<file path="config.mk">
export PLATFORM = ihp-sg13g2
export DESIGN_NAME = mem_bus_ctrl_flat
export DESIGN_NICKNAME = d
export VERILOG_FILES = /design/src/rtl/mips_mem_pkg.sv /design/src/rtl/mem_bus_ctrl_if.sv /design/src/rtl/mem_lane_align.sv /design/src/rtl/mem_bus_ctrl.sv /design/src/flat_wrapper.sv
export SDC_FILE = /design/constraint.sdc
export NUM_CORES = 1
export LEC_CHECK = 0
export BUFFER_PORTS_ARGS = -buffer_cell sg13g2_buf_2
export CELL_PAD_IN_SITES_DETAIL_PLACEMENT = 0
export CELL_PAD_IN_SITES_GLOBAL_PLACEMENT = 1
export CORE_MARGIN = 24
export CORE_UTILIZATION = 40
export CTS_CLUSTER_DIAMETER = 100
export CTS_CLUSTER_SIZE = 4
export DETAILED_ROUTE_END_ITERATION = 10
export HOLD_SLACK_MARGIN = 0.02
export PLACE_DENSITY = 0.88
export SLEW_MARGIN = 25
export SYNTH_ARGS = -nofsm -noshare
export SYNTH_HDL_FRONTEND = slang
export SYNTH_SLANG_ARGS = --single-unit
</file>
<file path="constraint.sdc">
create_clock -name clk -period 1.48 [get_ports clk]
set_input_delay 0.37 -clock clk [delete_from_list [all_inputs] [get_ports clk]]
set_output_delay 0.37 -clock clk [all_outputs]
set_load 0.02 [all_outputs]
</file>
<file path="src/rtl/mips_mem_pkg.sv">
// Shared memory-access types for the CPU decoder and the memory-port controller:
// access sizes, controller state codes and the alignment rule.
package mips_mem_pkg;

  typedef enum logic [1:0] {
    BYTE    = 2'b00,
    HALF    = 2'b01,
    WORD    = 2'b10,
    ILLEGAL = 2'b11
  } mem_size_t;

  typedef enum logic [2:0] {
    ST_IDLE    = 3'd0,
    ST_RD_CMD  = 3'd1,
    ST_RD_DATA = 3'd2,
    ST_WR_CMD  = 3'd3,
    ST_DONE    = 3'd4
  } mem_state_t;

  // True when the access cannot be issued as a single bus transfer.
  function automatic logic misaligned(mem_size_t size, logic [1:0] off);
    case (size)
      BYTE:    return 1'b0;
      HALF:    return off[0];
      WORD:    return |off;
      default: return 1'b1;
    endcase
  endfunction

endpackage

</file>
<file path="src/rtl/mem_bus_ctrl_if.sv">
// Request/acknowledge and Avalon-MM signals of the memory-port controller.
// master = the controller itself; slave = decoder plus memory side.
interface mem_bus_ctrl_if;
  logic        req_valid;
  logic        req_write;
  logic [1:0]  req_size;
  logic        req_signed;
  logic [31:0] req_addr;
  logic [31:0] req_wdata;
  logic        ack;
  logic [31:0] rdata;
  logic        req_err;
  logic        bus_err;
  logic        stall;
  logic [31:0] avm_address;
  logic        avm_read;
  logic        avm_write;
  logic [31:0] avm_writedata;
  logic [3:0]  avm_byteenable;
  logic [31:0] avm_readdata;
  logic        avm_waitrequest;

  modport master (
    input  req_valid, req_write, req_size, req_signed, req_addr, req_wdata,
    input  avm_readdata, avm_waitrequest,
    output ack, rdata, req_err, bus_err, stall,
    output avm_address, avm_read, avm_write, avm_writedata, avm_byteenable
  );

  modport slave (
    output req_valid, req_write, req_size, req_signed, req_addr, req_wdata,
    output avm_readdata, avm_waitrequest,
    input  ack, rdata, req_err, bus_err, stall,
    input  avm_address, avm_read, avm_write, avm_writedata, avm_byteenable
  );
endinterface

</file>
<file path="src/rtl/mem_lane_align.sv">
// Little-endian byte-lane steering: store data/byteenable towards the bus and
// lane extraction plus sign/zero extension of load data.
module mem_lane_align
  import mips_mem_pkg::*;
(
  input  mem_size_t   size,
  input  logic [1:0]  offset,
  input  logic [31:0] wdata,
  input  logic        is_signed,
  input  logic [31:0] rdata_raw,
  output logic [3:0]  byteenable,
  output logic [31:0] wdata_lanes,
  output logic [31:0] rdata_ext
);

  logic [7:0]  rd_byte [4];
  logic [7:0]  sel_byte;
  logic [15:0] sel_half;

  for (genvar gi = 0; gi < 4; gi++) begin : g_lane
    assign rd_byte[gi] = rdata_raw[8*gi +: 8];
  end

  always_comb begin
    byteenable  = 4'b0000;
    wdata_lanes = 32'h0;
    rdata_ext   = rdata_raw;
    sel_byte    = rd_byte[offset];
    sel_half    = offset[1] ? {rd_byte[3], rd_byte[2]} : {rd_byte[1], rd_byte[0]};
    case (size)
      BYTE: begin
        byteenable  = 4'b0001 << offset;
        wdata_lanes = {4{wdata[7:0]}};
        rdata_ext   = {{24{is_signed & sel_byte[7]}}, sel_byte};
      end
      HALF: begin
        byteenable  = offset[1] ? 4'b1100 : 4'b0011;
        wdata_lanes = {2{wdata[15:0]}};
        rdata_ext   = {{16{is_signed & sel_half[15]}}, sel_half};
      end
      WORD: begin
        byteenable  = 4'b1111;
        wdata_lanes = wdata;
      end
      default: begin
        byteenable  = 4'b0000;
        wdata_lanes = 32'h0;
      end
    endcase
  end

endmodule

</file>
<file path="src/rtl/mem_bus_ctrl.sv">
// Multicycle controller between the CPU decoder and one Avalon-MM memory port.
// Optional bus timeout abort: define MEM_BUS_CTRL_TIMEOUT_EN.
module mem_bus_ctrl
  import mips_mem_pkg::*;
#(
  parameter int TIMEOUT_CYCLES = 255
) (
  input logic            clk,
  input logic            Rst,
  mem_bus_ctrl_if.master bus
);

  localparam logic [2:0] S_IDLE    = ST_IDLE;
  localparam logic [2:0] S_RD_CMD  = ST_RD_CMD;
  localparam logic [2:0] S_RD_DATA = ST_RD_DATA;
  localparam logic [2:0] S_WR_CMD  = ST_WR_CMD;
  localparam logic [2:0] S_DONE    = ST_DONE;

  logic [2:0]  state_q, state_d;
  mem_size_t   size_q, size_d;
  logic [1:0]  off_q, off_d;
  logic        signed_q, signed_d;
  logic [31:0] avm_address_q, avm_address_d;
  logic        avm_read_q, avm_read_d;
  logic        avm_write_q, avm_write_d;
  logic [31:0] avm_writedata_q, avm_writedata_d;
  logic [3:0]  avm_byteenable_q, avm_byteenable_d;
  logic        ack_q, ack_d;
  logic        req_err_q, req_err_d;
  logic [31:0] rdata_q, rdata_d;

  mem_size_t   req_size_e;
  mem_size_t   align_size;
  logic [1:0]  align_off;
  logic [3:0]  align_be;
  logic [31:0] align_wdata;
  logic [31:0] align_rdata;

`ifdef MEM_BUS_CTRL_TIMEOUT_EN
  localparam int TO_W = ($clog2(TIMEOUT_CYCLES + 1) > 8) ? $clog2(TIMEOUT_CYCLES + 1) : 8;
  localparam logic [TO_W-1:0] TO_LAST = TO_W'(TIMEOUT_CYCLES - 1);
  logic [TO_W-1:0] wait_cnt_q, wait_cnt_d;
  logic            bus_err_q, bus_err_d;
  assign bus.bus_err = bus_err_q;
`else
  logic unused_timeout;
  assign unused_timeout = (TIMEOUT_CYCLES != 0);
  assign bus.bus_err    = 1'b0;
`endif

  assign req_size_e = mem_size_t'(bus.req_size);

  // In IDLE the aligner steers the incoming request; afterwards it sees the latched one.
  assign align_size = (state_q == S_IDLE) ? req_size_e : size_q;
  assign align_off  = (state_q == S_IDLE) ? bus.req_addr[1:0] : off_q;

  mem_lane_align u_align (
    .size        (align_size),
    .offset      (align_off),
    .wdata       (bus.req_wdata),
    .is_signed   (signed_q),
    .rdata_raw   (bus.avm_readdata),
    .byteenable  (align_be),
    .wdata_lanes (align_wdata),
    .rdata_ext   (align_rdata)
  );

  always_comb begin
    state_d          = state_q;
    size_d           = size_q;
    off_d            = off_q;
    signed_d         = signed_q;
    avm_address_d    = avm_address_q;
    avm_read_d       = avm_read_q;
    avm_write_d      = avm_write_q;
    avm_writedata_d  = avm_writedata_q;
    avm_byteenable_d = avm_byteenable_q;
    ack_d            = 1'b0;
    req_err_d        = 1'b0;
    rdata_d          = rdata_q;
`ifdef MEM_BUS_CTRL_TIMEOUT_EN
    wait_cnt_d       = wait_cnt_q;
    bus_err_d        = 1'b0;
`endif
    case (state_q)
      S_IDLE: begin
`ifdef MEM_BUS_CTRL_TIMEOUT_EN
        wait_cnt_d = '0;
`endif
        if (bus.req_valid) begin
          size_d   = req_size_e;
          off_d    = bus.req_addr[1:0];
          signed_d = bus.req_signed;
          if (misaligned(req_size_e, bus.req_addr[1:0])) begin
            state_d   = S_DONE;
            ack_d     = 1'b1;
            req_err_d = 1'b1;
          end else begin
            avm_address_d    = {bus.req_addr[31:2], 2'b00};
            avm_byteenable_d = align_be;
            avm_writedata_d  = align_wdata;
            avm_write_d      = bus.req_write;
            avm_read_d       = ~bus.req_write;
            state_d          = bus.req_write ? S_WR_CMD : S_RD_CMD;
          end
        end
      end
      S_RD_CMD, S_WR_CMD: begin
        if (!bus.avm_waitrequest) begin
          avm_read_d  = 1'b0;
          avm_write_d = 1'b0;
          if (state_q == S_RD_CMD) begin
            state_d = S_RD_DATA;
          end else begin
            state_d = S_DONE;
            ack_d   = 1'b1;
          end
        end
`ifdef MEM_BUS_CTRL_TIMEOUT_EN
        else if (wait_cnt_q == TO_LAST) begin
          avm_read_d  = 1'b0;
          avm_write_d = 1'b0;
          state_d     = S_DONE;
          ack_d       = 1'b1;
          bus_err_d   = 1'b1;
        end else begin
          wait_cnt_d = wait_cnt_q + TO_W'(1);
        end
`endif
      end
      S_RD_DATA: begin
        rdata_d = align_rdata;
        state_d = S_DONE;
        ack_d   = 1'b1;
      end
      S_DONE: begin
        state_d = S_IDLE;
      end
      default: begin
        state_d     = S_IDLE;
        avm_read_d  = 1'b0;
        avm_write_d = 1'b0;
      end
    endcase
  end

  always_ff @(posedge clk) begin
    if (Rst) begin
      state_q          <= S_IDLE;
      size_q           <= BYTE;
      off_q            <= 2'b00;
      signed_q         <= 1'b0;
      avm_address_q    <= 32'h0;
      avm_read_q       <= 1'b0;
      avm_write_q      <= 1'b0;
      avm_writedata_q  <= 32'h0;
      avm_byteenable_q <= 4'b0000;
      ack_q            <= 1'b0;
      req_err_q        <= 1'b0;
      rdata_q          <= 32'h0;
`ifdef MEM_BUS_CTRL_TIMEOUT_EN
      wait_cnt_q       <= '0;
      bus_err_q        <= 1'b0;
`endif
    end else begin
      state_q          <= state_d;
      size_q           <= size_d;
      off_q            <= off_d;
      signed_q         <= signed_d;
      avm_address_q    <= avm_address_d;
      avm_read_q       <= avm_read_d;
      avm_write_q      <= avm_write_d;
      avm_writedata_q  <= avm_writedata_d;
      avm_byteenable_q <= avm_byteenable_d;
      ack_q            <= ack_d;
      req_err_q        <= req_err_d;
      rdata_q          <= rdata_d;
`ifdef MEM_BUS_CTRL_TIMEOUT_EN
      wait_cnt_q       <= wait_cnt_d;
      bus_err_q        <= bus_err_d;
`endif
    end
  end

  assign bus.ack            = ack_q;
  assign bus.req_err        = req_err_q;
  assign bus.rdata          = rdata_q;
  assign bus.avm_address    = avm_address_q;
  assign bus.avm_read       = avm_read_q;
  assign bus.avm_write      = avm_write_q;
  assign bus.avm_writedata  = avm_writedata_q;
  assign bus.avm_byteenable = avm_byteenable_q;
  // The decoder must see the stall in the same cycle it presents the request.
  assign bus.stall          = bus.req_valid & ~ack_q;

endmodule

</file>
<file path="src/flat_wrapper.sv">
// flat-port wrapper written by rule: the top's interface ports become plain ports
module mem_bus_ctrl_flat import mips_mem_pkg::*;
#(
  parameter int TIMEOUT_CYCLES = 255
)
  (clk, Rst, bus_req_valid, bus_req_write, bus_req_size, bus_req_signed, bus_req_addr, bus_req_wdata, bus_avm_readdata, bus_avm_waitrequest, bus_ack, bus_rdata, bus_req_err, bus_bus_err, bus_stall, bus_avm_address, bus_avm_read, bus_avm_write, bus_avm_writedata, bus_avm_byteenable);
  mem_bus_ctrl_if bus_i ();
  input logic clk;
  input logic Rst;
  input wire logic [$bits(bus_i.req_valid)-1:0] bus_req_valid;
  input wire logic [$bits(bus_i.req_write)-1:0] bus_req_write;
  input wire logic [$bits(bus_i.req_size)-1:0] bus_req_size;
  input wire logic [$bits(bus_i.req_signed)-1:0] bus_req_signed;
  input wire logic [$bits(bus_i.req_addr)-1:0] bus_req_addr;
  input wire logic [$bits(bus_i.req_wdata)-1:0] bus_req_wdata;
  input wire logic [$bits(bus_i.avm_readdata)-1:0] bus_avm_readdata;
  input wire logic [$bits(bus_i.avm_waitrequest)-1:0] bus_avm_waitrequest;
  output wire logic [$bits(bus_i.ack)-1:0] bus_ack;
  output wire logic [$bits(bus_i.rdata)-1:0] bus_rdata;
  output wire logic [$bits(bus_i.req_err)-1:0] bus_req_err;
  output wire logic [$bits(bus_i.bus_err)-1:0] bus_bus_err;
  output wire logic [$bits(bus_i.stall)-1:0] bus_stall;
  output wire logic [$bits(bus_i.avm_address)-1:0] bus_avm_address;
  output wire logic [$bits(bus_i.avm_read)-1:0] bus_avm_read;
  output wire logic [$bits(bus_i.avm_write)-1:0] bus_avm_write;
  output wire logic [$bits(bus_i.avm_writedata)-1:0] bus_avm_writedata;
  output wire logic [$bits(bus_i.avm_byteenable)-1:0] bus_avm_byteenable;
  assign bus_i.req_valid = bus_req_valid;
  assign bus_i.req_write = bus_req_write;
  assign bus_i.req_size = bus_req_size;
  assign bus_i.req_signed = bus_req_signed;
  assign bus_i.req_addr = bus_req_addr;
  assign bus_i.req_wdata = bus_req_wdata;
  assign bus_i.avm_readdata = bus_avm_readdata;
  assign bus_i.avm_waitrequest = bus_avm_waitrequest;
  assign bus_ack = bus_i.ack;
  assign bus_rdata = bus_i.rdata;
  assign bus_req_err = bus_i.req_err;
  assign bus_bus_err = bus_i.bus_err;
  assign bus_stall = bus_i.stall;
  assign bus_avm_address = bus_i.avm_address;
  assign bus_avm_read = bus_i.avm_read;
  assign bus_avm_write = bus_i.avm_write;
  assign bus_avm_writedata = bus_i.avm_writedata;
  assign bus_avm_byteenable = bus_i.avm_byteenable;
  mem_bus_ctrl #(.TIMEOUT_CYCLES(TIMEOUT_CYCLES)) u_core (.clk(clk), .Rst(Rst), .bus(bus_i));
endmodule
</file>
==> results.md, run 1 <==
* ANT nets after route at 0
* Register area share after synthesis at a little over half
* R2R depth at 9
* Final setup viols at 0
* Wire per inst at roughly 28 um
* Inst Count DP at around 950
* Worst setup path endpoint: u_core.bus.avm_writedata[23]$_SDFFE_PP0P_
* Combinational power share at between 10% and 20%
* Clk buf depth at 2
* Clk slew on worst S/H paths at 0.03 ns
* Vias/cell at 5.51
* Max_cap viols at 0
* Core Region at roughly 25000 sq um
* Status: finished, violations left
* CP Class: flip-flop to flip-flop
* Crit path depth at 9
* Root buffer cell: buf_8
* Die Ht at between 200 and 250 um
* Switching share of power at 19.6%
* DR pass1 iterations at 6
* Crit-path slowest cell: dfrbpq_1
* Share of layout cells above drive strength 1 at between 20% and 30%
* Num CTS Buffers at 17
* Synthesis warning total at 1
* Crit-path leading delay family: buffers and inverters
* Largest net degree at the start of global routing at 17
* Yosys cell types at 34
* Max-fanout violation count at 1
* R2R Setup Slk at 0.13 ns
* Worst Path Max Fanout at 8
* Num Clock Sinks at 110
* Hold Crit Class: input port to flip-flop
* Commonest non-fill, non-tap cell in the layout: buf_2
* Failing checks: max-fanout violations
* Final Hold Viols at 0
* Critical Path AT at ~1.5 ns
* Power Internal at between 6 and 7 mW
* Flop pwr share at 55.1%
* Clock Power Share at a little under a third
* DP Area at approximately 13000 sq um
* Residual overflow from global routing at 0
* Slew HR at about nine tenths
* Vias in the first global route at 5569
* Hold buffer count at cts at 0
* Sequential cell area at ~5400 sq um
* P per Cell Area at around 570 nW/um^2
* N_diodes at 0
* Leakage at approximately 760 nW
* First-pass GRT wire length at just under 40 mm
* # rows at approximately 40
* H-Tree Level Count at 4
* Syn avg cell area at ~17 sq um
* Commonest cells after routing, fill and taps aside: buf_2 (227), dfrbpq_1 (110), tiehi (110), a21oi_1 (100), nand2_1 (98)
* Dpl hpwl at ~23 mm
* Routed WL at between 20 and 30 mm
* Worst path max stage delay at roughly 0.25 ns
* Worst flop-to-flop path endpoint: u_core.bus.avm_writedata[23]$_SDFFE_PP0P_
* Routability cong. at 0.617
* Bufs and invs on worst path at 4
* Die area at 42700 sq um
* Boundary pin count at between 200 and 250
* Multi-input gate area at between 3000 and 4000 sq um
* Finished Layout Cells at 972
* Max IR drop VDD at approximately 0.012 V
* Buffers on Ports at 206
* Vias post-DR at roughly 5400
* Post-Syn Area at about 10000 sq um
* Syn-to-layout area delta at 36.1%
* Reg2reg start: u_core.state_q[1]$_SDFFE_PP0P_
* Cells along the critical path: nor3_2 -> buf_8 -> buf_1 -> mux2_1 -> nor2_1 -> buf_8 -> buf_2 -> a22oi_1 -> a21oi_1
* Worst-skew pair later-pin latency at a little over 0.3 ns
* Initial Utilization at 41.0%
* Switching pwr at 1.54 mW
* Setup repair after global routing missed its margin: false
* Crit path from: u_core.state_q[1]$_SDFFE_PP0P_
* Final min period at 1.35 ns
* CP Capture Type: flip-flop
* Worst endpoint required time at 1.66 ns
* CTS tree: done
* Worst Skew at around 0.014 ns
* Fin area at approximately 14000 sq um
* Final period util at between 90% and 100%
* FILL cells at 1386
* Max-slew violation count at 0
* GRT Total Usage at 8.35%
* Layout net count at approximately 1100
* DR iter-0 viols at ~300
* DIE WIDTH at 207 um
* CP Launch Type: flip-flop
* Fmax at 742 MHz
* Tap cell count at 0
* Yosys reg bits at 110
* Crit path top cell by count: buf_8
* Measured slew at the worst slew-check pin at approximately 0.28 ns
* Cells after synthesis at approximately 600
* Initial antenna violation count at 0
* # DRC at 0
## flip-flops by register name, indices dropped and copies added, names as in the netlist
register	count
u_core.state_q	3
u_core.bus.avm_byteenable	4
u_core.bus.ack	1
u_core.signed_q	1
u_core.bus.avm_write	1
u_core.size_q	2
u_core.off_q	2
u_core.bus.avm_address	30
u_core.bus.rdata	32
u_core.bus.avm_writedata	32
u_core.bus.req_err	1
u_core.bus.avm_read	1
## cell usage after synthesis
library cell | count | area, sq um
buf_4 | 7 | 102
nor3_1 | 9 | 81.6
xnor2_1 | 2 | 29.0
a21oi_1 | 100 | 907
a22oi_1 | 40 | 434
tiehi | 1 | 7.26
xor2_1 | 1 | 14.5
a221oi_1 | 9 | 131
buf_8 | 8 | 189
buf_2 | 18 | 163
tielo | 1 | 7.26
nand2b_1 | 12 | 109
nand3_1 | 14 | 127
mux2_1 | 9 | 163
a21oi_2 | 2 | 29.0
nor4_2 | 1 | 21.8
buf_1 | 26 | 189
or2_1 | 3 | 27.2
inv_1 | 7 | 38.1
nand2_1 | 98 | 711
nor2_2 | 2 | 21.8
nand2_2 | 1 | 10.9
and2_1 | 1 | 9.07
nor4_1 | 2 | 21.8
a21o_1 | 7 | 88.9
o21ai_1 | 81 | 735
nor3_2 | 1 | 16.3
dfrbpq_1 | 110 | 5390
nand4_1 | 2 | 21.8
nand3b_1 | 4 | 50.8
mux2_2 | 1 | 20.0
nor2b_1 | 9 | 81.6
or3_1 | 2 | 25.4
nor2_1 | 12 | 87.1
## cell type report
type / count / area share [%]
timing repair buffer: 298 / 19.8
sequential: 110 / 39.3
multi-input combinational: 425 / 29.0
tie: 113 / 5.99
clock buffer: 17 / 5.47
clock inverter: 2 / 0.0795
inverter: 7 / 0.278
## what timing repair did
item                       CTS  global route
gates resized for setup      0             2
setup buffers                0             2
setup endpoints to repair    0            10
## worst min-delay path, cell delays in order
cell and delay, ns:
buf_2 0.06, nand2_1 0.03, a21oi_1 0.05
## power by group through the flow
stage	clock [mW]	combinational [mW]	sequential (mW)
2_1_floorplan	0	0.548	4.44
3_3_place_gp	0	1.03	4.36
3_5_place_dp	0	1.03	4.36
4_1_cts	2.51	1.04	4.32
5_1_grt	2.62	1.16	4.34
6_report	2.46	1.05	4.32
## routing by layer
layer   GRT usage, %  wire, um  up-vias
Metal3          14.6     13300       75
Metal1             -         -     2840
Metal4             0       384        0
Metal5             0         0        -
Metal2          19.3     13400     2441
## stage by stage
stage	hold WS [ns]	utilization (%)	setup TNS [ns]	power (mW)	setup slack, ns
after CTS	0.211	55.7	0	7.88	0.101
after floorplan	0.286	-	0	4.98	0.192
final	0.234	55.8	0	7.84	0.133
after global placement	0.285	52.5	0	5.39	0.0560
after detailed placement	0.286	52.6	-0.394	5.40	-0.0569
after global routing	0.195	55.8	0	8.12	0.00135
## kinds of logic (layout without fill, tap and decap cells)
family | Yosys count | count (layout) | synth area share [%]
other | 2 | 113 | 0.144
flip-flops | 110 | 110 | 53.6
AO/OA/AOI/OAI | 239 | 239 | 23.1
multiplexers | 10 | 10 | 1.82
buffers and inverters | 66 | 324 | 6.76
AND/OR/NAND/NOR | 173 | 173 | 14.2
XOR/XNOR | 3 | 3 | 0.433
## worst min path at each step
| stage | startpoint | end | slack [ns] | cells after the start |
|---|---|---|---|---|
| after floorplan | u_core.signed_q$_SDFFE_PP0P_ | u_core.signed_q$_SDFFE_PP0P_ | 0.29 | 2 |
| after global placement | u_core.bus.avm_byteenable[2]$_SDFFE_PP0P_ | u_core.bus.avm_byteenable[2]$_SDFFE_PP0P_ | 0.28 | 2 |
| after detailed placement | u_core.bus.avm_address[27]$_SDFFE_PP0P_ | u_core.bus.avm_address[27]$_SDFFE_PP0P_ | 0.29 | 2 |
| after CTS | bus_req_addr[13] | u_core.bus.avm_address[13]$_SDFFE_PP0P_ | 0.21 | 3 |
| after global routing | bus_req_addr[15] | u_core.bus.avm_address[15]$_SDFFE_PP0P_ | 0.20 | 3 |
| final | bus_req_addr[11] | u_core.bus.avm_address[11]$_SDFFE_PP0P_ | 0.23 | 3 |
Note: power is estimated with default switching activity, not from simulation.
==> run 2: changes to the inputs <==
==> constraint.sdc (replaced) <==
create_clock -name clk -period 1.48 [get_ports clk]
set_input_delay 0.148 -clock clk [delete_from_list [all_inputs] [get_ports clk]]
set_output_delay 0.148 -clock clk [all_outputs]
set_load 0.02 [all_outputs]
==> results.md, run 2 (same netlist as run 1, synthesis figures left out) <==
* # DRC at 0 (unchanged)
* Busiest grt layer: Metal2
* DR iter-0 viols at 266 (-12%)
* Worst Path Max Fanout at 8 (unchanged)
* Hold Path End: u_core.bus.avm_byteenable[2]$_SDFFE_PP0P_
* Bufs and invs on worst path at 3 (-1)
* Num Clock Sinks at 110 (unchanged)
* Boundary pin count at 210 (unchanged)
* Crit path from: u_core.state_q[0]$_SDFFE_PP0P_
* Max_cap viols at 0 (unchanged)
* Final WS setup at 0.119 ns (-0.0143 ns)
* Dpl hpwl at 22.4 mm (-0.43%)
* Failing checks: max-fanout violations
* Final Hold Viols at 0 (unchanged)
* Final min period at 1.36 ns (+0.0143 ns)
* Measured slew at the worst slew-check pin at 0.376 ns (+0.0998 ns)
* Routability cong. at 0.617 (about the same)
* CP Class: flip-flop to flip-flop
* CP Capture Type: flip-flop
* CP Launch Type: flip-flop
* Tap cell count at 0 (unchanged)
* Hold depth at 2 (-1)
* ANT nets after route at 0 (unchanged)
* Max-fanout violation count at 1 (unchanged)
* Share of layout cells above drive strength 1 at 25.5% (-1.4 points)
* Metal2 Use GR at 21.2% (+1.9 points)
* CTS tree: done
* Slew HR at 85.0% (-4.0 points)
* Hold Crit Start: Rst
* Worst endpoint required time at 1.66 ns (about the same)
* DIE WIDTH at 207 um (unchanged)
* Syn-to-layout area delta at 41.4%
* Routed WL at 28.4 mm (+4.9%)
* Core Region at 24500 sq um (unchanged)
* Clk slew on worst S/H paths at 0.03 ns (about the same)
* R2R depth at 8 (-1)
* Hold Crit Class: input port to flip-flop
* Root buffer cell: buf_8
* R2R Setup Slk at 0.12 ns (about the same)
* Metal3 Use GR at 14.9% (+0.30 points)
* Setup repair after global routing missed its margin: false
* Commonest non-fill, non-tap cell in the layout: buf_2
* Cells along the critical path: nor3_2 -> buf_2 -> mux2_1 -> nor2_1 -> buf_8 -> buf_8 -> a22oi_1 -> a21oi_1
* Setup TNS at 0 ns (unchanged)
* N_diodes at 0 (unchanged)
* Vias post-DR at 5518 (+3.0%)
* DR pass1 iterations at 4 (-2)
* Crit-path slowest cell: dfrbpq_1
* Clk buf depth at 2 (unchanged)
* Max IR drop VDD at 0.0216 V (+74%)
* Leakage at 743 nW (-1.7%)
* Crit-path leading delay family: buffers and inverters
* Metal4 Use GR at 0.125% (+0.12 points)
* Num CTS Buffers at 17 (unchanged)
* Buffers on Ports at 206 (unchanged)
* Worst flop-to-flop path endpoint: u_core.bus.avm_writedata[21]$_SDFFE_PP0P_
* Vias in the first global route at 5805 (+4.2%)
* P per Cell Area at 556 nW/um^2 (-2.9%)
* Status: finished, violations left
* Largest net degree at the start of global routing at 17 (unchanged)
* GRT Total Usage at 8.89% (+0.54 points)
* Die Ht at 207 um (unchanged)
* Max-slew violation count at 0 (unchanged)
* Worst-skew pair later-pin latency at 0.30 ns (about the same)
* Crit path top cell by count: buf_8
* Layout net count at 1097 (+2.0%)
* Wire per inst at 28.6 um (+2.7%)
* Die area at 42700 sq um (unchanged)
* H-Tree Level Count at 4 (unchanged)
* Worst Skew at 0.00382 ns (-0.00996 ns)
* Initial antenna violation count at 0 (unchanged)
* Vias/cell at 5.56 (+0.85%)
* First-pass GRT wire length at 42.0 mm (+6.4%)
* Residual overflow from global routing at 0 (unchanged)
* Fmax at 735 MHz (-1.0%)
* Commonest cells after routing, fill and taps aside: buf_2 (217), dfrbpq_1 (110), tiehi (110), a21oi_1 (100), nand2_1 (98)
* # rows at 41 (unchanged)
* Final setup viols at 0 (unchanged)
* Reg2reg start: u_core.state_q[0]$_SDFFE_PP0P_
* Pre-CTS setup slack at 0.0907 ns (+0.148 ns)
* Worst path max stage delay at 0.24 ns (about the same)
* Critical Path AT at 1.54 ns (about the same)
* Hold_ws at 0.0346 ns (-0.199 ns)
* Initial Utilization at 41.0% (unchanged)
* Final period util at 92.0% (+0.97 points)
-- run 2: worst max-delay path by stage --
stage,end,slack [ns],depth (start not counted)
floorplan,u_core.bus.avm_writedata[17]$_SDFFE_PP0P_,0.26,8
global placement,u_core.bus.rdata[9]$_SDFFE_PP0P_,0.11,7
detailed placement,u_core.bus.avm_writedata[31]$_SDFFE_PP0P_,0.09,6
CTS,u_core.bus.rdata[10]$_SDFFE_PP0P_,0.07,7
global route,u_core.bus.avm_writedata[17]$_SDFFE_PP0P_,0.01,8
finish,u_core.bus.avm_writedata[21]$_SDFFE_PP0P_,0.12,8
-- run 2: area by class of cell --
cell class	count	area, sq um
fillers	1322	10300
flip-flops and latches	110	5390
multi-input cells	425	3980
repair buffers	319	3240
tie cells	113	820
clock buffers	17	749
inverters	7	38.1
clock inverters	2	10.9
-- run 2: report_power, final --
part / total (mW) / switching (mW) / internal [mW]
Clock: 2.48 / 0.859 / 1.62
Combinational: 1.10 / 0.638 / 0.465
Sequential: 4.33 / 0.0676 / 4.26
-- run 2: through the flow --
stage               power, mW  cell area [sq um]  std cells  utilization [%]
floorplan                4.98              10900        714                -
global placement         5.37              12700        929             51.9
detailed placement       5.38              12700        929             51.9
CTS                      7.94              14200        990             57.8
global route             8.20              14200        993             58.0
finish                   7.91              14200        993             58.0
-- run 2: per-layer routing --
layer / up-vias / routed length (um)
Metal3: 98 / 13300
Metal2: 2526 / 14400
Metal5: - / 17
Metal1: 2892 / -
Metal4: 2 / 614
-- run 2: worst reg2reg max path, stage delays in order (launching register included) --
cell,delay (ns)
dfrbpq_1,0.24
nor3_2,0.17
buf_2,0.13
mux2_1,0.16
nor2_1,0.16
buf_8,0.14
buf_8,0.08
a22oi_1,0.07
a21oi_1,0.09
-- run 2: repair_timing --
action | CTS | global route
setup buffers | 0 | 2
setup endpoints to repair | 0 | 21
endpoints found under the hold margin | 42 | 1
hold buffers | 42 | 1
resized for setup | 0 | 1
==> run 3: changes to the inputs <==
==> constraint.sdc (replaced) <==
create_clock -name clk -period 1.48 [get_ports clk]
set_input_delay 0.074 -clock clk [delete_from_list [all_inputs] [get_ports clk]]
set_output_delay 0.074 -clock clk [all_outputs]
set_load 0.02 [all_outputs]
==> results.md, run 3 (same netlist as run 1, synthesis figures left out) <==
* CTS tree: done
* Setup TNS at 0 ns (unchanged)
* Syn-to-layout area delta at 49.7%
* Core Region at 24500 sq um (unchanged)
* Setup repair after global routing missed its margin: false
* Leakage at 715 nW (-3.9%)
* Reg2reg start: u_core.state_q[1]$_SDFFE_PP0P_
* Root buffer cell: buf_8
* Hold Crit Class: input port to flip-flop
* Hold_ws at 0.0360 ns (+0.00140 ns)
* Worst-skew pair later-pin latency at 0.30 ns (about the same)
* Max IR drop VDD at 0.0125 V (-42%)
* Residual overflow from global routing at 0 (unchanged)
* Final Power at 8.02 mW (+1.4%)
* Buffers on Ports at 206 (unchanged)
* Fin area at 15100 sq um (+5.9%)
* Share of layout cells above drive strength 1 at 24.2% (-1.3 points)
* Metal4 wire length at 972 um (+58%)
* Routed WL at 30.5 mm (+7.6%)
* Commonest cells after routing, fill and taps aside: buf_2 (220), dfrbpq_1 (110), tiehi (110), a21oi_1 (100), nand2_1 (98)
* ANT nets after route at 0 (unchanged)
* Measured slew at the worst slew-check pin at 0.450 ns (+0.0747 ns)
* # rows at 41 (unchanged)
* CP Launch Type: input port
* Multi-input gate area at 3980 sq um (unchanged)
* Max-fanout violation count at 1 (unchanged)
* Top layer used by detailed routing: Metal5
* Layout net count at 1151 (+4.9%)
* Initial antenna violation count at 0 (unchanged)
* Final period util at 95.3% (+3.3 points)
* DIE WIDTH at 207 um (unchanged)
* P per Cell Area at 532 nW/um^2 (-4.3%)
* Worst flop-to-flop path endpoint: u_core.bus.avm_writedata[18]$_SDFFE_PP0P_
* Wire per inst at 29.2 um (+2.1%)
* Worst endpoint required time at 1.65 ns (about the same)
* Routability cong. at 0.617 (about the same)
* Clk slew on worst S/H paths at 0.03 ns (about the same)
* CP Capture Type: flip-flop
* Boundary pin count at 210 (unchanged)
* Worst Skew at 0.00379 ns (-0.0000356 ns)
* Max-slew violation count at 0 (unchanged)
* Hold Crit Start: bus_req_addr[0]
* Dpl hpwl at 22.5 mm (+0.48%)
* Commonest non-fill, non-tap cell in the layout: buf_2
* DR iter-0 viols at 467 (+76%)
* Fmax at 709 MHz (-3.5%)
* Vias/cell at 5.65 (+1.7%)
* First-pass GRT wire length at 44.5 mm (+5.7%)
* R2R Setup Slk at 0.11 ns (about the same)
* Slew HR at 82.0% (-3.0 points)
* DP Area at 12700 sq um (about the same)
* N_diodes at 0 (unchanged)
* Vias in the first global route at 5959 (+2.7%)
* # DRC at 0 (unchanged)
* Clk buf depth at 2 (unchanged)
* CP Class: input port to flip-flop
* Max_cap viols at 0 (unchanged)
* Hold depth at 3 (+1)
* Final setup viols at 0 (unchanged)
* Worst Path Max Fanout at 8 (unchanged)
* Num Clock Sinks at 110 (unchanged)
* Critical Path AT at 1.58 ns (+0.04 ns)
* Final Hold Viols at 0 (unchanged)
* R2R depth at 7 (-1)
* Sequential cell area at 5390 sq um (unchanged)
* DR pass1 iterations at 5 (+1)
* Vias post-DR at 5916 (+7.2%)
* Tap cell count at 0 (unchanged)
* WL Metal2 at 16.0 mm (+11%)
* Largest net degree at the start of global routing at 17 (unchanged)
* Hold Path End: u_core.off_q[0]$_SDFFE_PP0P_
* Final min period at 1.41 ns (+0.0493 ns)
* Die Ht at 207 um (unchanged)
* FILL cells at 1234 (-6.7%)
* Die area at 42700 sq um (unchanged)
* Status: finished, violations left
* Num CTS Buffers at 17 (unchanged)
* H-Tree Level Count at 4 (unchanged)
* Metal3 wire len at 13.6 mm (+1.7%)
* Failing checks: max-fanout violations
* GRT Total Usage at 9.43% (+0.54 points)
* Fin util at 61.4% (+3.4 points)
* Initial Utilization at 41.0% (unchanged)
-- run 3: what timing repair did --
item,4_1_cts,5_1_grt
setup endpoints to repair,0,21
endpoints found under the hold margin,95,0
setup buffers,0,1
hold buffers,95,0
gates resized for setup,0,7
-- run 3: layout make-up --
type                            count  area share [%]
Clock buffer                       17            4.97
Timing Repair Buffer              373            27.1
Inverter                            7           0.253
Tie cell                          113            5.44
Clock inverter                      2          0.0723
Multi-Input combinational cell    425            26.4
Sequential cell                   110            35.8
-- run 3: metrics by stage --
| stage | cells | setup slack, ns |
|---|---|---|
| after floorplan | 714 | 0.258 |
| after global placement | 932 | 0.129 |
| after detailed placement | 932 | 0.111 |
| after CTS | 1046 | 0.0467 |
| after global routing | 1047 | 0.00892 |
| final | 1047 | 0.0694 |
-- run 3: worst max path at each step --
| stage | cells after the start | to | from |
|---|---|---|---|
| 3_3_place_gp | 6 | u_core.bus.avm_writedata[24]$_SDFFE_PP0P_ | u_core.state_q[0]$_SDFFE_PP0P_ |
| 3_5_place_dp | 6 | u_core.bus.avm_writedata[31]$_SDFFE_PP0P_ | u_core.state_q[0]$_SDFFE_PP0P_ |
| 2_1_floorplan | 8 | u_core.bus.avm_writedata[17]$_SDFFE_PP0P_ | u_core.state_q[2]$_SDFFE_PP0P_ |
| 5_1_grt | 7 | u_core.bus.avm_writedata[21]$_SDFFE_PP0P_ | u_core.state_q[0]$_SDFFE_PP0P_ |
| 4_1_cts | 9 | u_core.bus.avm_address[2]$_SDFFE_PP0P_ | bus_req_addr[1] |
| 6_report | 10 | u_core.bus.avm_address[25]$_SDFFE_PP0P_ | bus_req_addr[1] |
-- run 3: per-layer routing --
metal   vias to the layer above  GRT usage (%)
Metal1                     2990              -
Metal2                     2753           23.8
Metal3                      171           14.8
Metal4                        2              0
Metal5                        -              0
-- run 3: worst max-delay path, stage by stage --
cell           delay, ns
dlygate4sd3_1       0.37
buf_2               0.12
nor3_1              0.20
o21ai_1             0.15
nor2_1              0.14
buf_8               0.12
buf_4               0.11
buf_2               0.12
nand2_1             0.10
a21oi_1             0.08
-- run 3: report_power, final --
part | total (mW) | switching [mW] | internal (mW)
registers | 4.33 | 0.0719 | 4.26
clock network | 2.48 | 0.861 | 1.62
logic | 1.21 | 0.667 | 0.539
total | 8.02 | 1.60 | 6.42
